This run uses the ASAP7 PDK with modified .lib files. The gates' delay, capacitance and power values were changed, so the results differ from those of the original ASAP7. The other PDK files (.lef, .gds, wire RC) are unchanged.

File: src/rtl/full_st1_pass_sequencer.sv
// Stage-1 layer pass sequencer: walks a layer through its forward passes and
// optional error-update passes, then flushes the pipeline and signals done.
module full_st1_pass_sequencer #(
    parameter int DEPTH_W      = 3,
    parameter int LENGTH_W     = 4,
    parameter int DRAIN_CYCLES = 18
) (
    input  logic                clk,
    input  logic                reset,
    input  logic                cfg_valid,
    output logic                cfg_ready,
    input  logic [DEPTH_W-1:0]  cfg_depth,
    input  logic [LENGTH_W-1:0] cfg_length,
    input  logic                cfg_error_en,
    input  logic                flush,
    input  logic                state_finish,
    input  logic                error_vld,
    output logic                error_rdy,
    output logic [DEPTH_W-1:0]  load_depth,
    output logic [LENGTH_W-1:0] load_length,
    output logic                error_update_mode,
    output logic                error_update_latch,
    output logic                error_update_first,
    output logic                error_finish_tap,
    output logic                error_tap_update_out,
    output logic                busy,
    output logic                done
);

    localparam int DRAIN_W = $clog2(DRAIN_CYCLES + 1);

    typedef enum logic [2:0] {
        IDLE,
        FWD,
        ERR_WAIT,
        ERR_UPDATE,
        DRAIN
    } state_e;

    state_e                state_q, state_d;
    logic [DEPTH_W-1:0]    pass_cnt_q, pass_cnt_d;
    logic [DRAIN_W-1:0]    drain_cnt_q, drain_cnt_d;
    logic [DEPTH_W-1:0]    depth_q, depth_d;
    logic [LENGTH_W-1:0]   length_q, length_d;
    logic                  err_en_q, err_en_d;
    logic                  mode_q, mode_d;
    logic                  latch_q, latch_d;
    logic                  first_q, first_d;
    logic                  tap_q, tap_d;
    logic                  tap_upd_q, tap_upd_d;
    logic                  done_q, done_d;

    // NOTE: every signal gets a default before the case so no path leaves one unassigned (no latches).
    always_comb begin
        state_d     = state_q;
        pass_cnt_d  = pass_cnt_q;
        drain_cnt_d = drain_cnt_q;
        depth_d     = depth_q;
        length_d    = length_q;
        err_en_d    = err_en_q;
        mode_d      = 1'b0;
        tap_d       = 1'b0;
        tap_upd_d   = 1'b0;
        done_d      = 1'b0;

        if (flush) begin
            state_d     = IDLE;
            pass_cnt_d  = '0;
            drain_cnt_d = '0;
        end else begin
            case (state_q)
                IDLE: begin
                    if (cfg_valid) begin
                        depth_d    = cfg_depth;
                        length_d   = cfg_length;
                        err_en_d   = cfg_error_en;
                        pass_cnt_d = '0;
                        state_d    = FWD;
                    end
                end
                FWD: begin
                    if (state_finish) begin
                        // Compare before incrementing so depth = all-ones never wraps.
                        if (pass_cnt_q == depth_q) begin
                            pass_cnt_d = '0;
                            if (err_en_q) begin
                                state_d = ERR_WAIT;
                            end else begin
                                state_d     = DRAIN;
                                drain_cnt_d = DRAIN_W'(DRAIN_CYCLES - 1);
                            end
                        end else begin
                            pass_cnt_d = pass_cnt_q + 1'b1;
                        end
                    end
                end
                ERR_WAIT: begin
                    if (error_vld) begin
                        mode_d  = 1'b1;
                        state_d = ERR_UPDATE;
                    end
                end
                ERR_UPDATE: begin
                    if (state_finish) begin
                        tap_d = 1'b1;
                        if (pass_cnt_q == depth_q) begin
                            tap_upd_d   = 1'b1;
                            pass_cnt_d  = '0;
                            state_d     = DRAIN;
                            drain_cnt_d = DRAIN_W'(DRAIN_CYCLES - 1);
                        end else begin
                            pass_cnt_d = pass_cnt_q + 1'b1;
                        end
                    end
                end
                DRAIN: begin
                    if (drain_cnt_q == '0) begin
                        done_d  = 1'b1;
                        state_d = IDLE;
                    end else begin
                        drain_cnt_d = drain_cnt_q - 1'b1;
                    end
                end
                default: state_d = IDLE;
            endcase
        end

        // Levels follow the next state so they line up with the registered strobes.
        latch_d = (state_d == ERR_UPDATE);
        first_d = latch_d && (pass_cnt_d == '0);
    end

    // NOTE: sequential state uses non-blocking assignments so all registers update together.
    always_ff @(posedge clk or negedge reset) begin
        if (!reset) begin
            state_q     <= IDLE;
            pass_cnt_q  <= '0;
            drain_cnt_q <= '0;
            depth_q     <= '0;
            length_q    <= '0;
            err_en_q    <= 1'b0;
            mode_q      <= 1'b0;
            latch_q     <= 1'b0;
            first_q     <= 1'b0;
            tap_q       <= 1'b0;
            tap_upd_q   <= 1'b0;
            done_q      <= 1'b0;
        end else begin
            state_q     <= state_d;
            pass_cnt_q  <= pass_cnt_d;
            drain_cnt_q <= drain_cnt_d;
            depth_q     <= depth_d;
            length_q    <= length_d;
            err_en_q    <= err_en_d;
            mode_q      <= mode_d;
            latch_q     <= latch_d;
            first_q     <= first_d;
            tap_q       <= tap_d;
            tap_upd_q   <= tap_upd_d;
            done_q      <= done_d;
        end
    end

    assign cfg_ready            = (state_q == IDLE);
    assign error_rdy            = (state_q == ERR_WAIT);
    assign busy                 = (state_q != IDLE);
    assign load_depth           = depth_q;
    assign load_length          = length_q;
    assign error_update_mode    = mode_q;
    assign error_update_latch   = latch_q;
    assign error_update_first   = first_q;
    assign error_finish_tap     = tap_q;
    assign error_tap_update_out = tap_upd_q;
    assign done                 = done_q;

endmodule
File: config.mk
export PLATFORM = asap7
export DESIGN_NAME = full_st1_pass_sequencer
export DESIGN_NICKNAME = d
export VERILOG_FILES = /design/src/rtl/full_st1_pass_sequencer.sv
export SDC_FILE = /design/constraint.sdc
export NUM_CORES = 1
export LEC_CHECK = 0
export BUFFER_PORTS_ARGS = -buffer_cell BUFx2_ASAP7_75t_R
export CAP_MARGIN = 20
export CORE_ASPECT_RATIO = 1.1
export CORE_UTILIZATION = 59
export CORNER = TC
export CTS_BUF_LIST = BUFx16f_ASAP7_75t_R
export CTS_CLUSTER_DIAMETER = 30
export DETAILED_ROUTE_END_ITERATION = 8
export PLACE_DENSITY_LB_ADDON = 0.1
export SLEW_MARGIN = 20
export SYNTH_ARGS = -nofsm -noshare
export SYNTH_HDL_FRONTEND = slang
export SYNTH_SLANG_ARGS = --single-unit
export TC_NLDM_LIB_FILES = /design/modified/asap7sc7p5t_AO_RVT_TT_nldm_211120.lib /design/modified/asap7sc7p5t_INVBUF_RVT_TT_nldm_220122.lib /design/modified/asap7sc7p5t_OA_RVT_TT_nldm_211120.lib /design/modified/asap7sc7p5t_SIMPLE_RVT_TT_nldm_211120.lib /design/modified/asap7sc7p5t_SEQ_RVT_TT_nldm_220123.lib
File: constraint.sdc
# times in ps, capacitances in fF
create_clock -name clk -period 860 [get_ports clk]
set_input_delay 172 -clock clk [delete_from_list [all_inputs] [get_ports clk]]
set_output_delay 172 -clock clk [all_outputs]
set_load 2 [all_outputs]
File: asap7_excerpts/config.mk
# Some lines of asap7/config.mk
# A value set with ?= is a default, which the design's own settings replace.
export DONT_USE_CELLS          = *x1p*_ASAP7* *xp*_ASAP7*
export DONT_USE_CELLS          += SDF* ICG*
export IO_PLACER_H             ?= M4
export IO_PLACER_V             ?= M5
export PLACE_DENSITY ?= 0.60
export MIN_ROUTING_LAYER       ?= M2
export MIN_CLK_ROUTING_LAYER   ?= M4
export MAX_ROUTING_LAYER       ?= M7
File: asap7_excerpts/tech.lef
# Some lines of asap7/lef/asap7_tech_1x_201209.lef
LAYER M1
  TYPE ROUTING ;
  DIRECTION VERTICAL ;
  PITCH 0.036 ;
  WIDTH 0.018 ;
END M1
LAYER M2
  TYPE ROUTING ;
  DIRECTION HORIZONTAL ;
  WIDTH 0.018 ;
  PITCH 0.045 0.036 ;
END M2
LAYER M3
  TYPE ROUTING ;
  DIRECTION VERTICAL ;
  PITCH 0.036 ;
  WIDTH 0.018 ;
END M3
LAYER M4
  TYPE ROUTING ;
  DIRECTION HORIZONTAL ;
  PITCH 0.048 ;
  WIDTH 0.024 ;
END M4
LAYER M5
  TYPE ROUTING ;
  DIRECTION VERTICAL ;
  PITCH 0.048 ;
  WIDTH 0.024 ;
END M5
LAYER M6
  TYPE ROUTING ;
  DIRECTION HORIZONTAL ;
  PITCH 0.064 ;
  WIDTH 0.032 ;
END M6
LAYER M7
  TYPE ROUTING ;
  DIRECTION VERTICAL ;
  PITCH 0.064 ;
  WIDTH 0.032 ;
  TYPE ROUTING ;
  DIRECTION VERTICAL ;
END M7
# Some lines of asap7/lef/asap7sc7p5t_28_R_1x_220121a.lef
SITE asap7sc7p5t
  CLASS CORE ;
  SIZE 0.054 BY 0.270 ;
END asap7sc7p5t
File: asap7_excerpts/setRC.tcl
# Some lines of asap7/setRC.tcl
# Resistance in kohm and capacitance in fF, per um of wire. Final timing uses extracted values instead.
set_layer_rc -layer M2 -resistance 4.62311E-02 -capacitance 1.84542E-01
set_layer_rc -layer M3 -resistance 3.63251E-02 -capacitance 1.53955E-01
set_layer_rc -layer M4 -resistance 2.03083E-02 -capacitance 1.89434E-01
set_layer_rc -layer M5 -resistance 1.93005E-02 -capacitance 1.71593E-01
set_layer_rc -layer M6 -resistance 1.18619E-02 -capacitance 1.76146E-01
set_layer_rc -layer M7 -resistance 1.25311E-02 -capacitance 1.47030E-01
set_wire_rc -signal -resistance 3.23151E-02 -capacitance 1.73323E-01
set_wire_rc -clock -resistance 5.13971E-02 -capacitance 1.44549E-01
File: asap7_excerpts/modified/cells.lib
/* modified .lib (not the original values) */
/* An excerpt, not the whole library; the values are the modified ones that the flow read. It holds,
   for a selection of cell families, the type with the most instances after synthesis (run 1). Some
   cells of the worst setup path after layout (run 1) are included. Delay tables are given for some
   arcs of that path, cut to the rows and columns near its slews and loads. The other tables are
   samples, cut to their first index points. All files have the units and conditions of the first.
   Everything else is left out. */
/* /design/modified/asap7sc7p5t_AO_RVT_TT_nldm_211120.lib (modified) */
library (asap7sc7p5t_AO_RVT_TT_nldm_211120) {
  delay_model : table_lookup;
  capacitive_load_unit (1,ff);
  leakage_power_unit : "1pW";
  time_unit : "1ps";
  voltage_unit : "1V";
  nom_voltage : 0.7;
  lu_table_template (delay_template_7x7_x1) {
    variable_1 : input_net_transition;
    variable_2 : total_output_net_capacitance;
  }
  power_lut_template (power_template_7x7_x1) {
    variable_1 : input_transition_time;
    variable_2 : total_output_net_capacitance;
  }
  cell (AO21x1_ASAP7_75t_R) {
    area : 0.08748;
    leakage_power () {
      value : 294.839;
    }
    pin (Y) {
      direction : output;
      function : "(A1 * A2) + (B)";
      timing () {
        related_pin : "A1";
        timing_sense : positive_unate;
        timing_type : combinational;
        cell_rise (delay_template_7x7_x1) {
          index_1 ("5, 10, 20");
          index_2 ("0.72, 1.44, 2.88");
          values ( \
            "27.0939, 32.4117, 42.0748", \
            "28.8942, 34.2094, 43.8636", \
            "32.2011, 37.522, 47.1959" \
          );
        }
      }
      internal_power () {
        related_pin : "B";
        when : "(!A1 * !A2)";
        rise_power (power_template_7x7_x1) {
          index_1 ("5, 10, 20");
          index_2 ("0.72, 1.44, 2.88");
          values ( \
            "0.0646861, 0.0672806, 0.0694048", \
            "0.0620237, 0.0644717, 0.0666739", \
            "0.059415, 0.0614782, 0.0642573" \
          );
        }
      }
    }
    pin (A1) {
      direction : input;
      capacitance : 0.567145;
    }
    pin (A2) {
      direction : input;
      capacitance : 0.58142;
    }
    pin (B) {
      direction : input;
      capacitance : 0.582152;
    }
  }
}
/* /design/modified/asap7sc7p5t_INVBUF_RVT_TT_nldm_220122.lib (modified) */
library (asap7sc7p5t_INVBUF_RVT_TT_nldm_211120) {
  lu_table_template (delay_template_7x7_x1) {
    variable_1 : input_net_transition;
    variable_2 : total_output_net_capacitance;
  }
  power_lut_template (power_template_7x7_x1) {
    variable_1 : input_transition_time;
    variable_2 : total_output_net_capacitance;
  }
  cell (BUFx2_ASAP7_75t_R) {
    area : 0.0729;
    leakage_power () {
      value : 293.316;
    }
    pin (Y) {
      direction : output;
      function : "A";
      timing () {
        related_pin : "A";
        timing_sense : positive_unate;
        timing_type : combinational;
        cell_rise (delay_template_7x7_x1) {
          index_1 ("20, 40");
          index_2 ("1.44, 2.88");
          values ( \
            "20.4311, 23.4738", \
            "25.4188, 28.5568" \
          );
        }
      }
    }
    pin (A) {
      direction : input;
      capacitance : 0.368653;
    }
  }
  cell (INVx1_ASAP7_75t_R) {
    area : 0.04374;
    leakage_power () {
      value : 102.318;
    }
    pin (Y) {
      direction : output;
      function : "!A";
      timing () {
        related_pin : "A";
        timing_sense : negative_unate;
        timing_type : combinational;
        cell_rise (delay_template_7x7_x1) {
          index_1 ("80, 160, 320");
          index_2 ("1.44, 2.88");
          values ( \
            "46.6847, 64.3096", \
            "63.5858, 88.0813", \
            "86.3907, 119.95" \
          );
        }
      }
      internal_power () {
        related_pin : "A";
        rise_power (power_template_7x7_x1) {
          index_1 ("5, 10, 20");
          index_2 ("0.72, 1.44");
          values ( \
            "0.0668668, 0.0686164", \
            "0.0639303, 0.0655809", \
            "0.0629008, 0.0639441" \
          );
        }
      }
    }
    pin (A) {
      direction : input;
      capacitance : 0.42775;
    }
  }
}
/* /design/modified/asap7sc7p5t_OA_RVT_TT_nldm_211120.lib (modified) */
library (asap7sc7p5t_OA_RVT_TT_nldm_211120) {
  lu_table_template (delay_template_7x7_x1) {
    variable_1 : input_net_transition;
    variable_2 : total_output_net_capacitance;
  }
  cell (OA211x2_ASAP7_75t_R) {
    area : 0.11664;
    leakage_power () {
      value : 400.868;
    }
    pin (Y) {
      direction : output;
      function : "(A1 * B * C) + (A2 * B * C)";
      timing () {
        related_pin : "A1";
        timing_sense : positive_unate;
        timing_type : combinational;
        cell_rise (delay_template_7x7_x1) {
          index_1 ("5, 10, 20");
          index_2 ("1.44, 2.88");
          values ( \
            "40.3763, 46.8019", \
            "42.5388, 48.9726", \
            "47.2891, 53.6996" \
          );
        }
      }
    }
    pin (A1) {
      direction : input;
      capacitance : 0.380712;
    }
    pin (A2) {
      direction : input;
      capacitance : 0.403188;
    }
    pin (B) {
      direction : input;
      capacitance : 0.307173;
    }
    pin (C) {
      direction : input;
      capacitance : 0.315474;
    }
  }
}
/* /design/modified/asap7sc7p5t_SIMPLE_RVT_TT_nldm_211120.lib (modified) */
library (asap7sc7p5t_SIMPLE_RVT_TT_nldm_211120) {
  lu_table_template (delay_template_7x7_x1) {
    variable_1 : input_net_transition;
    variable_2 : total_output_net_capacitance;
  }
  cell (AND2x2_ASAP7_75t_R) {
    area : 0.08748;
    leakage_power () {
      value : 368.474;
    }
    pin (Y) {
      direction : output;
      function : "(A * B)";
    }
    pin (A) {
      direction : input;
      capacitance : 0.483326;
    }
    pin (B) {
      direction : input;
      capacitance : 0.526322;
    }
  }
  cell (AND3x1_ASAP7_75t_R) {
    area : 0.08748;
    pin (Y) {
      direction : output;
      function : "(A * B * C)";
      timing () {
        related_pin : "A";
        timing_sense : positive_unate;
        timing_type : combinational;
        cell_rise (delay_template_7x7_x1) {
          index_1 ("40, 80");
          index_2 ("0.72, 1.44");
          values ( \
            "34.6506, 38.9416", \
            "42.0302, 46.3299" \
          );
        }
      }
    }
    pin (A) {
      direction : input;
      capacitance : 0.589755;
    }
    pin (B) {
      direction : input;
      capacitance : 0.553015;
    }
    pin (C) {
      direction : input;
      capacitance : 0.55229;
    }
  }
  cell (NAND2x1_ASAP7_75t_R) {
    area : 0.08748;
    leakage_power () {
      value : 123.168;
    }
    pin (Y) {
      direction : output;
      function : "(!A) + (!B)";
      timing () {
        related_pin : "A";
        timing_sense : negative_unate;
        timing_type : combinational;
        cell_rise (delay_template_7x7_x1) {
          index_1 ("5, 10, 20");
          index_2 ("0.72, 1.44, 2.88");
          values ( \
            "14.1129, 18.1442, 26.007", \
            "16.4458, 20.6094, 28.446", \
            "21.421, 25.5061, 33.4398" \
          );
        }
      }
    }
    pin (A) {
      direction : input;
      capacitance : 0.673324;
    }
    pin (B) {
      direction : input;
      capacitance : 0.673425;
    }
  }
  cell (NOR2x1_ASAP7_75t_R) {
    area : 0.08748;
    leakage_power () {
      value : 133.762;
    }
    pin (Y) {
      direction : output;
      function : "(!A * !B)";
      timing () {
        related_pin : "A";
        timing_sense : negative_unate;
        timing_type : combinational;
        cell_rise (delay_template_7x7_x1) {
          index_1 ("5, 10, 20");
          index_2 ("0.72, 1.44, 2.88");
          values ( \
            "12.8197, 16.695, 24.3296", \
            "14.8966, 18.8025, 26.4767", \
            "18.1941, 22.5404, 30.2558" \
          );
        }
      }
    }
    pin (A) {
      direction : input;
      capacitance : 1.00136;
    }
    pin (B) {
      direction : input;
      capacitance : 1.01718;
    }
  }
  cell (OR3x1_ASAP7_75t_R) {
    area : 0.08748;
    leakage_power () {
      value : 189.67;
    }
    pin (Y) {
      direction : output;
      function : "(A) + (B) + (C)";
      timing () {
        related_pin : "A";
        timing_sense : positive_unate;
        timing_type : combinational;
        cell_rise (delay_template_7x7_x1) {
          index_1 ("5, 10");
          index_2 ("0.72, 1.44, 2.88");
          values ( \
            "14.236, 17.5105, 23.7333", \
            "16.029, 19.2973, 25.53" \
          );
        }
      }
    }
    pin (A) {
      direction : input;
      capacitance : 0.414056;
    }
    pin (B) {
      direction : input;
      capacitance : 0.387143;
    }
    pin (C) {
      direction : input;
      capacitance : 0.387344;
    }
  }
  cell (TIEHIx1_ASAP7_75t_R) {
    area : 0.04374;
    leakage_power () {
      value : 1.30648;
    }
    pin (H) {
      direction : output;
      function : "1";
    }
  }
  cell (XNOR2x1_ASAP7_75t_R) {
    area : 0.17496;
    leakage_power () {
      value : 353.169;
    }
    pin (Y) {
      direction : output;
      function : "(A * B) + (!A * !B)";
      timing () {
        related_pin : "A";
        timing_sense : positive_unate;
        timing_type : combinational;
        when : "B";
        cell_rise (delay_template_7x7_x1) {
          index_1 ("5, 10, 20");
          index_2 ("0.72, 1.44, 2.88");
          values ( \
            "29.3529, 32.6619, 37.9419", \
            "31.5389, 34.7024, 40.1038", \
            "36.306, 39.4536, 44.9183" \
          );
        }
      }
    }
    pin (A) {
      direction : input;
      capacitance : 1.18526;
    }
    pin (B) {
      direction : input;
      capacitance : 1.18275;
    }
  }
}
/* /design/modified/asap7sc7p5t_SEQ_RVT_TT_nldm_220123.lib (modified) */
library (asap7sc7p5t_SEQ_RVT_TT_nldm_220123) {
  lu_table_template (delay_template_7x7) {
    variable_1 : input_net_transition;
    variable_2 : total_output_net_capacitance;
  }
  power_lut_template (passive_power_template_7x1) {
    variable_1 : input_transition_time;
  }
  cell (DFFASRHQNx1_ASAP7_75t_R) {
    area : 0.37908;
    leakage_power () {
      value : 372.236;
    }
    pin (QN) {
      direction : output;
      function : "IQN";
      timing () {
        related_pin : "CLK";
        timing_sense : non_unate;
        timing_type : rising_edge;
        cell_fall (delay_template_7x7) {
          index_1 ("10, 20");
          index_2 ("5.76, 11.52, 23.04");
          values ( \
            "135.094, 170.55, 234.138", \
            "140.61, 176.069, 239.658" \
          );
        }
      }
    }
    pin (CLK) {
      direction : input;
      capacitance : 0.476786;
      internal_power () {
        when : "(!D * !RESETN * !SETN * !QN)";
        rise_power (passive_power_template_7x1) {
          index_1 ("5, 10");
          values ( \
            "0.165549, 0.163747" \
          );
        }
      }
    }
    pin (D) {
      direction : input;
      capacitance : 0.578529;
    }
    pin (RESETN) {
      direction : input;
      capacitance : 0.761984;
    }
    pin (SETN) {
      direction : input;
      capacitance : 1.11183;
    }
    ff (IQN,IQNN) {
      clear : "!SETN";
      clocked_on : "CLK";
      next_state : "!D";
      preset : "!RESETN";
    }
  }
}
Results with the modified .lib:
---- Word-level counts from Yosys, hierarchy flattened ----
Cells that the tools add are included.
cells by class
  add/subtract/negate cells ............... 2
  eq/ne operators ......................... 12
  muxes and demuxes ....................... 36
  bitwise gates (word level) .............. 1
  reductions and logical operators ........ 9
operators by type and width
  cell                   number
  $mux W3                13
  $mux W5                7
  $ne A3 B3 Y1 const B   6
  $pmux W3 S5            1
  $pmux W5 S3            1
  $mux W1                13
  $eq A3 B2 Y1 const B   3
  $reduce_and A7 Y1      1
  $logic_not A3 Y1       2
  $pmux W3 S2            1
  $logic_not A5 Y1       1
  $sub A5 B1 Y5 const B  1
  $reduce_bool A4 Y1     1
  $add A3 B1 Y3 const B  1
  $eq A3 B1 Y1 const B   1
  $eq A3 B3 Y1           1
  $eq A3 B3 Y1 const B   1
  $reduce_and A3 Y1      1
  $reduce_bool A3 Y1     1
  $reduce_or A2 Y1       1
  $logic_and A1 B1 Y1    1
  $not A1 Y1             1
storage, ports and cells
  register bits ........................... 25
  input port bits ......................... 14
  logic and storage cells ................. 72

---- Longest topological paths before layout ----
Gate-level depths: netlist (run 1).
  depth in word-level cells ............... 7
  mapped depth ............................ 8

---- Worst setup path after synthesis (run 1) ----
No wires, ideal clock.
  kind .................................... input to register
  start ................................... input state_finish
  end ..................................... register drain_cnt_q[1]
  library setup time ...................... 46.8 ps
  data arrival time ....................... 383.5 ps
  slack ................................... 429.7 ps
  stages .................................. 5
  path through ............................ BUFx2 AND4x2 AO32x2 OAI22x1 AO32x2
between the ends
  cells in the longest elaborated chain, start to end .. 2
  elaborated cells between the ends (all ways) .. 3
  classes of those cells .................. 2 x eq/ne; 1 x reduce/logical
RTL lines
  item                                  line  source
  start: declaration                    16    input logic state_finish,
  $ne A3 B3 Y1 (no source line)         --
  $reduce_and A7 Y1 (no source line) *  --
  end signal: assignment                151   drain_cnt_q <= drain_cnt_d;
  end: declaration                      42    logic [DRAIN_W-1:0] drain_cnt_q, drain_cnt_d;
Every way passes the cells marked *; elsewhere a longest branch is shown, timed or not.
A chain may end at the register's enable or synchronous reset.

---- Final worst setup path (run 1) ----
  start ................................... register state_q[1]
  end ..................................... output error_rdy
between the ends
  cells in the longest elaborated chain, start to end .. 1
RTL lines
  item                      line  source
  start: declaration        40    state_e state_q, state_d;
  start signal: assignment  149   state_q <= state_d;
  $eq A3 B2 Y1              165   assign error_rdy = (state_q == ERR_WAIT);
  end: declaration          18    output logic error_rdy,
No other way between the ends.

---- Cells and area after synthesis (run 1), for the excerpt's cell types ----
instances and area
  cell type                      number  total area (um^2)
  INVx1                          31      1.356
  DFFASRHQNx1                    25      9.477
  AO21x1                         10      0.875
  NOR2x1                         10      0.875
  AND2x2                         7       0.612
  AND3x1                         7       0.612
  BUFx2                          7       0.510
  NAND2x1                        6       0.525
  OR3x1                          5       0.437
  OA211x2                        4       0.467
  XNOR2x1                        3       0.525
  TIEHIx1                        1       0.044
  types not in the excerpt (19)  30      3.791
  total                          146     20.106

---- Slew, load and delay along the final worst setup path (run 1) ----
Extracted parasitics: loads include the wires, and delays are computed at the effective capacitance, not at the whole load.
start of the path
  kind .................................... register to output
  launch clock arrival .................... 32.8 ps
arcs
  cell type    pins       edge in and out  wire delay to the input (ps)  input transition (ps)  fanout  load (fF)  arc delay (ps)  output arrival (ps)
  DFFASRHQNx1  CLK to QN  rise to fall     0.0                           10.3                   9       6.78       140.9           173.7
  INVx1        A to Y     fall to rise     1.2                           106.9                  3       1.91       58.8            233.7
  AND3x1       A to Y     rise to rise     0.1                           70.2                   2       1.13       42.6            276.4
  BUFx2        A to Y     rise to rise     0.1                           20.5                   1       2.13       21.9            298.4
at the end point
  data arrival time ....................... 298.6 ps
  data required time ...................... 688.0 ps
  slack ................................... 389.4 ps

Results with the modified .lib:
==> results of run 1 <==
-- final cells by class --
class | count | area [sq um]
flip-flops and latches | 25 | 9.48
multi-input cells | 78 | 8.28
fillers | 163 | 8.02
repair buffers | 29 | 2.11
inverters | 32 | 1.44
well taps | 44 | 1.28
tie cells | 25 | 1.09
clock buffers | 3 | 0.962
clock inverters | 1 | 0.0437
-- report_power, final --
part,total [W],leakage (nW),switching [W],internal [W]
Combinational,0.0000179,24.4,0.0000113,0.00000653
Sequential,0.0000197,4.90,0.00000315,0.0000166
Clock,0.0000258,3.35,0.0000114,0.0000144
-- how the worst max path moves through the flow --
stage,endpoint,slack [ps],depth (start not counted)
2_1_floorplan,drain_cnt_q[1],430,5
3_3_place_gp,load_length[2],384,5
3_5_place_dp,load_length[2],376,5
4_1_cts,error_rdy,394,3
5_1_grt,error_rdy,379,3
6_report,error_rdy,389,3
-- layout by cell type, fill, tap and decap left out, types with 3 or more instances in the layout --
cell / synthesis / final
NOR2x1: 10 / 10
AND4x1: 4 / 4
NAND2x1: 6 / 6
BUFx2: 7 / 29
OR3x1: 5 / 5
AND3x1: 7 / 7
AO21x1: 10 / 10
TIEHIx1: 1 / 25
AND2x2: 7 / 7
DFFASRHQNx1: 25 / 25
INVx1: 31 / 32
BUFx16f: 0 / 3
OA211x2: 4 / 4
OAI22x1: 3 / 3
AOI21x1: 5 / 5
XNOR2x1: 3 / 3
-- metal layers --
layer	track usage	up-vias
M1	-	534
M2	0.152	719
M3	0.134	85
M4	0.0327	14
M5	0.0228	0
M6	0	0
M7	0	-
-- worst register-to-register path: cells and delay by family (launching register included) --
family / cells / stage delay [ps]
buffers and inverters: 1 / 40
AOI/OAI and AO/OA: 4 / 256
DFF: 1 / 140
-- kinds of logic (layout without fill, tap and decap cells) --
logic type,count (synthesis),after routing,share of synthesized area
compound gates,29,29,0.170
xor+xnor,4,4,0.0341
buf+inv,42,65,0.115
flops,25,25,0.471
other cells,1,25,0.00218
simple gates,45,45,0.207
-- flip-flops by register name (all words and copies together), names as in the netlist --
| signal | flops |
|---|---|
| pass_cnt_q | 3 |
| err_en_q | 1 |
| error_tap_update_out | 1 |
| error_update_first | 1 |
| error_finish_tap | 1 |
| drain_cnt_q | 5 |
| load_depth | 3 |
| done | 1 |
| error_update_latch | 1 |
| error_update_mode | 1 |
| load_length | 4 |
| state_q | 3 |
-- per-stage QoR --
stage / setup slack [ps] / instance area, sq um / utilization / hold slack, ps / power, W
final: 389 / 24.7 / 0.755 / 101 / 0.0000634
after global routing: 379 / 24.7 / 0.755 / 107 / 0.0000660
after CTS: 394 / 24.7 / 0.755 / 102 / 0.0000636
after detailed placement: 376 / 23.7 / 0.724 / 102 / 0.0000378
after global placement: 384 / 23.7 / 0.724 / 99.6 / 0.0000374
after floorplan: 430 / 21.2 / - / 95.4 / 0.0000336
==> metrics.md, run 1 <==
| Metric | Value |
|---|---|
| Status | finished clean |
| Nets | between 200 and 250 |
| Hold endpoint | drain_cnt_q[3] |
| Final Hold Fails | 0 |
| Pwr per Cell Area | between 2000 and 3000 nW/um^2 |
| CTS tree | done |
| First-pass GRT wire length | between 500 and 600 microns |
| I/O pins | 30 |
| Most common cell in the netlist | INVx1 |
| Synth Instances | around 150 |
| Hpwl dp | around 260 microns |
| Full die area | 61.4 sq um |
| Final slew viol count | 0 |
| GRT overflow | 0 |
| CTS Hold Bufs | 0 |
| Core Area | 32.7 sq um |
| Min-delay worst type | reg -> reg |
| Startpoint Class | flop |
| Root Driver | BUFx16f |
| Worst vdd ir | about 0.0022 V |
| Top cell family by delay on the critical path | flip-flops |
| Cell Count, Final, Fillers Out | 237 |
| CTS max path bufs | 2 |
| Final Wtd Congestion | 0.541 |
| Commonest cells in the netlist | 31 x INVx1, 25 x DFFASRHQNx1, 10 x AO21x1, 10 x NOR2x1 |
| Die height | slightly above 8 microns |
| Critical path class | reg -> out |
| Worst reg-to-reg setup slack | around 400 ps |
| Bufs and invs on worst path | 2 |
| M3 WL | roughly 160 microns |
| Worst Path Arrival | 299 ps |
| Worst Setup End Kind | output port |
| Yosys synthesis warning count | 1 |
| Clock skew | around 1.7 ps |
| Hold Path Cell Cnt | 1 |
| Yosys top cell by area | DFFASRHQNx1 |
| Routed M4 length | approximately 40 microns |
| DRT M2 WL | between 100 and 150 microns |
| Via count | around 1400 |
| Total GRT Usage | 0.0694 |
| IO buf count | 29 |
| Post-synth ARST share | 1.00 |
| Vias per inst | approximately 5.7 |
| Largest net degree at the start of global routing | 26 |
| DRT antenna net count | 0 |
| Critical path required time | around 700 ps |
| Post-Syn Area per Cell | 0.138 sq um |
| Area Growth Syn to Fin | 22.8% |
| Slowest cell on the critical path | DFFASRHQNx1 |
| Final cycle utilization of the critical path | 0.547 |
| Hold Startpoint | drain_cnt_q[3] |
| Num CTS Buffers | 3 |
| Top sig layer | M5 |
| R2R depth | 5 |
| CTS sink cnt | 25 |
| DRT Pass-1 Iters | 3 |
| Critical Path Start | state_q[1] |
| Initial Util | 0.615 |
| Unrepaired setup endpoints after global routing | no |
| Setup TNS Final | 0 ps |
| Crit-path max FO | 9 |
| Post-synth top area share | 0.471 |
| WL final | 330 microns |
| Clock transition at path regs | roughly 10 ps |
| FP Rows | 22 |
| Yosys reg bits | 25 |
| # setup viols final | 0 |
| Reg2reg end | drain_cnt_q[1] |
| Tmin final | 471 ps |
| Cell Area, Synth | between 20 and 25 sq um |
| Synth area leaders | DFFASRHQNx1 47%, INVx1 6.7%, AO21x1 4.4%, NOR2x1 4.4%, AND2x2 3.0% |
| Post-CTS Setup Bufs | 0 |
| Slew Limit Headroom | 0.511 |
| Seq/Total Area, Yosys | 0.471 |
| Synth Flop Type | DFFASRHQNx1 |
| ANT cells | 0 |
| Placed Instances | approximately 230 |
| Skew-Pair Late Insertion Delay | between 30 and 40 ps |
| Starting DRT DRC Count | 68 |
| Reg2reg start | state_q[0] |
| Max incr delay on CP | ~140 ps |
| Share of post-route cells with drive strength above 1 | 0.264 |
| Max Freq | roughly 2.1 GHz |
| Slew @ Worst Pin | between 150 and 200 ps |
| Die X | around 7.6 microns |
| Post_cts resized | 0 |
| Vias in the first global route | 1265 |
| Wire length per cell | about 1.4 microns |
| Worst-path cell chain | INVx1 > AND3x1 > BUFx2 |
| Max-cap violation count | 0 |
| CTS H-tree depth | 1 |
| Static Leak | ~33 nW |
| Synth unique cells | 31 |
| Post-route DRC | 0 |
(Power assumes the default switching activity.)
==> inputs of run 2 (changes only) <==
Settings changed: ABC_AREA from default to 1, CORE_UTILIZATION 59 to 55.
Clock period 860 ps to 455 ps, I/O delays scaled along.
Results with the modified .lib:
==> metrics.md, run 2 <==
| Metric | Value |
|---|---|
| I/O pins | 30 (unchanged) |
| Commonest non-fill, non-tap cell in the layout | BUFx2 |
| Post-route DRC | 0 (unchanged) |
| Max reg flops | 5 (unchanged) |
| Total GRT Usage | 0.0704 (+0.000973) |
| Static Leak | 35.6 nW (+9.2%) |
| DRT antenna net count | 0 (unchanged) |
| Synth Flop Type | DFFASRHQNx1 |
| Post_cts resized | 0 (unchanged) |
| Pwr per Cell Area | 7880 nW/um^2 (+210%) |
| Commonest cells in the netlist | 25 x DFFASRHQNx1, 25 x INVx1, 15 x NAND2x1 |
| Root Driver | BUFx16f |
| CTS sink cnt | 25 (unchanged) |
| Yosys top cell by area | DFFASRHQNx1 |
| Hpwl dp | 294 microns (+13%) |
| Wire length per cell | 1.43 microns (+3.0%) |
| Setup TNS Final | 0 ps (unchanged) |
| Critical path class | reg -> reg |
| Starting DRT DRC Count | 18 (-74%) |
| Worst-path cell chain | INVx1 > NOR2x1 > INVx2 > OR3x1 > NAND3x1 > OR2x2 > NAND2x2 > INVx2 > NAND2x1 > AND2x2 |
| DRT Pass-1 Iters | 3 (unchanged) |
| Share of post-route cells with drive strength above 1 | 0.309 (+0.0449) |
| CTS tree | done |
| Startpoint Class | flop |
| Setup WS pre-CTS | 41.1 ps (-335 ps) |
| Min-delay worst type | in -> async |
| Synth area leaders | DFFASRHQNx1 46%, NAND2x1 6.3%, AND3x1 5.9%, INVx1 5.3%, AO21x1 5.1% |
| Reg2reg start | state_q[2] |
| Yosys reg bits | 25 (unchanged) |
| Synth Instances | 152 (+4.1%) |
| Slew Limit Headroom | 0.686 (+0.175) |
| Num CTS Buffers | 3 (unchanged) |
| GRT overflow | 0 (unchanged) |
| Largest net degree at the start of global routing | 26 (unchanged) |
| Post-CTS Setup Bufs | 0 (unchanged) |
| Skew-Pair Late Insertion Delay | 32 ps (about the same) |
| Worst Path Arrival | 423 ps (+124 ps) |
| Top reg by flops | drain_cnt_q |
| Tmin final | 417 ps |
| Sw Ratio | 0.473 (+0.0654) |
| Worst reg-to-reg setup slack | 38 ps (-354 ps) |
| Vias per inst | 5.53 (-3.1%) |
| FP Rows | 23 (+4.5%) |
| Via count | 1398 (+3.4%) |
| ANT cells | 0 (unchanged) |
| Max Freq | about 2.4 GHz |
| First-pass GRT wire length | 571 microns (+1.6%) |
| CP most frequent cell | INVx2 |
| Final Hold Fails | 0 (unchanged) |
| CTS Hold Bufs | 0 (unchanged) |
| Synth unique cells | 24 (-23%) |
| Cell internal pwr | 0.000109 W (+190%) |
| Post-synth ARST share | 1.00 (unchanged) |
| # setup viols final | 0 (unchanged) |
| Most frequent cells in the layout | 29 x BUFx2, 26 x INVx1, 25 x DFFASRHQNx1, 25 x TIEHIx1, 15 x NAND2x1 |
| Slew @ Worst Pin | 100 ps (-56.1 ps) |
| Area Growth Syn to Fin | 26.2% |
| Die height | 8.45 microns (+4.0%) |
| CTS H-tree depth | 1 (unchanged) |
| Die X | 7.86 microns (+3.9%) |
| CTS max path bufs | 2 (unchanged) |
| Critical path required time | 460 ps (-228 ps) |
| Clock transition at path regs | 10 ps (about the same) |
| Flop pwr share | 0.260 (-0.051) |
| R2R depth | 10 (+5) |
| Gate power share | 0.505 (+0.223) |
| Nets | 222 (+6.7%) |
| Max-cap violation count | 0 (unchanged) |
| Worst Setup End Kind | flop |
| WL final | 363 microns (+10%) |
| Final cycle utilization of the critical path | 0.917 |
| Slowest cell on the critical path | DFFASRHQNx1 |
| Clock skew | 1.26 ps (-0.453 ps) |
| Yosys synthesis warning count | 1 (unchanged) |
| Max incr delay on CP | 107 ps (-34 ps) |
| IO buf count | 29 (unchanged) |
| Unrepaired setup endpoints after global routing | no |
| Full die area | 66.4 sq um (+8.0%) |
| Status | finished clean |
| Worst vdd ir | 0.00541 V (+150%) |
| Final Wtd Congestion | 0.472 (-13%) |
| Post-Syn Area per Cell | 0.137 sq um (-0.75%) |
| Cell Area, Synth | 20.8 sq um (+3.3%) |
| Final slew viol count | 0 (unchanged) |
| Clk pwr share | 0.235 (-0.172) |
| Vias in the first global route | 1402 (+11%) |
| Cell Count, Final, Fillers Out | 253 (+6.8%) |
| Final setup margin | 37.7 ps (-352 ps) |
| Crit-path max FO | 8 (-1) |
| Seq/Total Area, Yosys | 0.456 (-0.0152) |
| Switching power | 0.0000977 W (+280%) |
| Post-synth top area share | 0.456 (-0.0152) |
| Core Area | 36.2 sq um (+11%) |
| Reg2reg end | drain_cnt_q[0] |
| Initial Util | 0.574 (-0.0409) |
| Placed Instances | 249 (+6.9%) |
-- run 2: worst max-delay path by stage --
stage | from | cells past startpoint | end
finish | state_q[2] | 10 | drain_cnt_q[0]
global route | state_q[2] | 10 | drain_cnt_q[0]
CTS | state_q[2] | 10 | drain_cnt_q[0]
detailed placement | state_q[2] | 10 | drain_cnt_q[0]
global placement | state_q[2] | 10 | drain_cnt_q[0]
floorplan | state_q[2] | 10 | drain_cnt_q[0]
-- run 2: power by group through the flow --
stage                     Combinational, W  Clock (W)  Sequential, W
after floorplan                  0.0000829          0      0.0000528
after global placement            0.000102          0      0.0000542
after detailed placement          0.000104          0      0.0000543
after CTS                         0.000105  0.0000492      0.0000538
after global routing              0.000111  0.0000507      0.0000547
final                             0.000104  0.0000486      0.0000538
-- run 2: metrics by stage --
stage	area (sq um)	util	hold WS, ps	total power (W)
after floorplan	21.8	-	56.3	0.000136
after global placement	25.2	0.696	88.8	0.000156
after detailed placement	25.2	0.696	89.5	0.000158
after CTS	26.2	0.724	51.5	0.000208
after global routing	26.2	0.724	52.0	0.000216
final	26.2	0.724	50.9	0.000207
-- run 2: cell type report --
class,count,area (sq um)
Clock inverter,1,0.0437
Sequential cell,25,9.48
Clock buffer,3,0.962
Multi-Input combinational cell,92,9.51
Inverter,30,1.39
Fill cell,180,10.0
Tie cell,25,1.09
Timing Repair Buffer,31,2.41
Tap cell,46,1.34
-- run 2: routing by layer --
layer,vias up,part of all wire,track usage,wire (microns)
M4,27,0.063,0.0175,23
M6,0,0,0,0
M2,740,0.32,0.125,115
M3,75,0.54,0.163,195
M1,556,-,-,-
M7,-,0,0,0
M5,0,0.077,0.0353,28
-- run 2: logic make-up after synthesis --
group | Yosys count | synth area share
AOI/OAI and AO/OA | 30 | 0.151
xor gates and xnor gates | 1 | 0.00842
buffers and inverters | 34 | 0.0842
DFF | 25 | 0.456
other | 1 | 0.00211
and+or+nand+nor | 61 | 0.298
-- run 2: worst max-delay path, delay by kind of cell (launching register included) --
family        cells  cell delay, ps
simple gates      7             185
flops             1             107
buf+inv           3              97
==> inputs of run 3 (changes only) <==
Settings changed: CORE_ASPECT_RATIO 1.1 to 1.5, CORE_UTILIZATION 55 to 50.
Results with the modified .lib:
==> metrics.md, run 3 (same netlist as run 2, synthesis figures left out) <==
| Metric | Value |
|---|---|
| ANT cells | 0 (unchanged) |
| Startpoint Class | flop |
| Unrepaired setup endpoints after global routing | no |
| Pwr per Cell Area | 7840 nW/um^2 (-0.51%) |
| Critical path class | reg -> reg |
| Die height | 9.90 microns (+17%) |
| Vias in the first global route | 1406 (+0.29%) |
| Full die area | 71.9 sq um (+8.3%) |
| Max incr delay on CP | 107 ps (about the same) |
| Most frequent cells in the layout | 29 x BUFx2, 25 x INVx1, 25 x DFFASRHQNx1, 25 x TIEHIx1, 15 x NAND2x1 |
| Starting DRT DRC Count | 12 (-6) |
| Post-CTS Setup Bufs | 0 (unchanged) |
| Post-route DRC | 0 (unchanged) |
| Final Wtd Congestion | 0.485 (+2.7%) |
| Share of post-route cells with drive strength above 1 | 0.311 (+0.00150) |
| Slowest cell on the critical path | DFFASRHQNx1 |
| WL final | 357 microns (-1.7%) |
| Slew Limit Headroom | 0.674 (-0.0118) |
| Total GRT Usage | 0.0667 (-0.00368) |
| Nets | 221 (-0.45%) |
| Wire length per cell | 1.36 microns (-5.0%) |
| Tmin final | 428 ps (+11.0 ps) |
| Post_cts resized | 0 (unchanged) |
| Area Growth Syn to Fin | 27.1% |
| CTS Hold Bufs | 0 (unchanged) |
| Placed Area | 25.4 sq um (+0.58%) |
| Hpwl dp | 286 microns (-2.6%) |
| Setup TNS Final | 0 ps (unchanged) |
| Top cell family by delay on the critical path | simple AND/OR/NAND/NOR gates |
| Worst Setup End Kind | flop |
| Static Leak | 35.3 nW (-0.95%) |
| Final Hold Fails | 0 (unchanged) |
| Status | finished clean |
| Worst vdd ir | 0.00369 V (-32%) |
| Root Driver | BUFx16f |
| Total Power | 0.000207 W (+0.21%) |
| Bufs and invs on worst path | 3 (unchanged) |
| CTS tree | done |
| Commonest non-fill, non-tap cell in the layout | BUFx2 |
| First-pass GRT wire length | 618 microns (+8.2%) |
| Final cycle utilization of the critical path | 0.941 (+0.0241) |
| CTS H-tree depth | 1 (unchanged) |
| Final slew viol count | 0 (unchanged) |
| Vias per inst | 5.35 (-3.2%) |
| Initial Util | 0.530 (-0.0435) |
| Max-cap violation count | 0 (unchanged) |
| Max reg flops | 5 (unchanged) |
| Crit-path max FO | 8 (unchanged) |
| Max Freq | 2.34 GHz (-2.6%) |
| Die X | 7.26 microns (-7.6%) |
| # setup viols final | 0 (unchanged) |
| CP most frequent cell | INVx2 |
| I/O pins | 30 (unchanged) |
| Clock skew | 1.37 ps (+0.112 ps) |
| Num CTS Buffers | 3 (unchanged) |
| Skew-Pair Late Insertion Delay | 33 ps (about the same) |
| DRT antenna net count | 0 (unchanged) |
| Min-delay worst type | in -> async |
| Clock transition at path regs | 11 ps (about the same) |
| Final non-filler cell area | 26.4 sq um (+0.72%) |
| GRT overflow | 0 (unchanged) |
| DRT Pass-1 Iters | 4 (+1) |
| Worst-path cell chain | INVx1 > NOR2x1 > INVx2 > OR3x1 > NAND3x1 > OR2x2 > NAND2x2 > INVx2 > NAND2x1 > AND2x2 |
| Via count | 1401 (+0.21%) |
| FP Rows | 28 (+22%) |
| Largest net degree at the start of global routing | 26 (unchanged) |
| Critical path required time | 460 ps (about the same) |
| CTS sink cnt | 25 (unchanged) |
| Worst Path Arrival | 433 ps (+10 ps) |
| Top reg by flops | drain_cnt_q |
| Slew @ Worst Pin | 104 ps (+3.78 ps) |
| IO buf count | 29 (unchanged) |
| CTS max path bufs | 2 (unchanged) |
| Core Area | 39.2 sq um (+8.2%) |
run 3: through the flow:
stage / hold WS, ps / setup slack (ps) / utilization / instances
floorplan: 56.3 / 56.7 / - / 176
global placement: 89.5 / 44.3 / 0.647 / 258
detailed placement: 89.6 / 32.2 / 0.647 / 258
CTS: 51.4 / 26.1 / 0.674 / 262
global route: 51.1 / 9.33 / 0.674 / 262
finish: 49.9 / 26.8 / 0.674 / 262
run 3: worst register-to-register path: stages, from the launching register on:
cell         delay (ps)
DFFASRHQNx1         107
INVx1                41
NOR2x1               38
INVx2                34
OR3x1                25
NAND3x1              17
OR2x2                33
NAND2x2              31
INVx2                24
NAND2x1              20
AND2x2               30
run 3: routing by layer:
layer	track usage	wire, microns
M2	0.123	112
M3	0.142	194
M4	0.0239	24
M5	0.0343	25
M6	0	0
M7	0	0
run 3: path summary, 6_finish.rpt:
check                          startpoint            endpoint  slack, ps  cells past startpoint
max in group asynchronous           reset      load_length[3]        374                      1
min in group clk                error_vld   error_update_mode         71                      2
max                            state_q[2]      drain_cnt_q[0]         27                     10
min reg2reg                drain_cnt_q[1]      drain_cnt_q[1]        108                      1
max reg2reg                    state_q[2]      drain_cnt_q[0]         27                     10
min                                 reset  error_update_latch         50                      1
run 3: area by class of cell:
| type | count | area (sq um) |
|---|---|---|
| clock buffers | 3 | 0.962 |
| tie cells | 25 | 1.09 |
| multi-input cells | 92 | 9.51 |
| repair buffers | 30 | 2.26 |
| fillers | 228 | 12.8 |
| clock inverters | 1 | 0.0875 |
| flip-flops and latches | 25 | 9.48 |
| well taps | 56 | 1.63 |
| inverters | 30 | 1.39 |
run 3: report_power, final:
group | switching [W] | internal, W | total, W
Sequential | 0.00000905 | 0.0000454 | 0.0000545
Clock | 0.0000226 | 0.0000276 | 0.0000502
Combinational | 0.0000665 | 0.0000358 | 0.000102
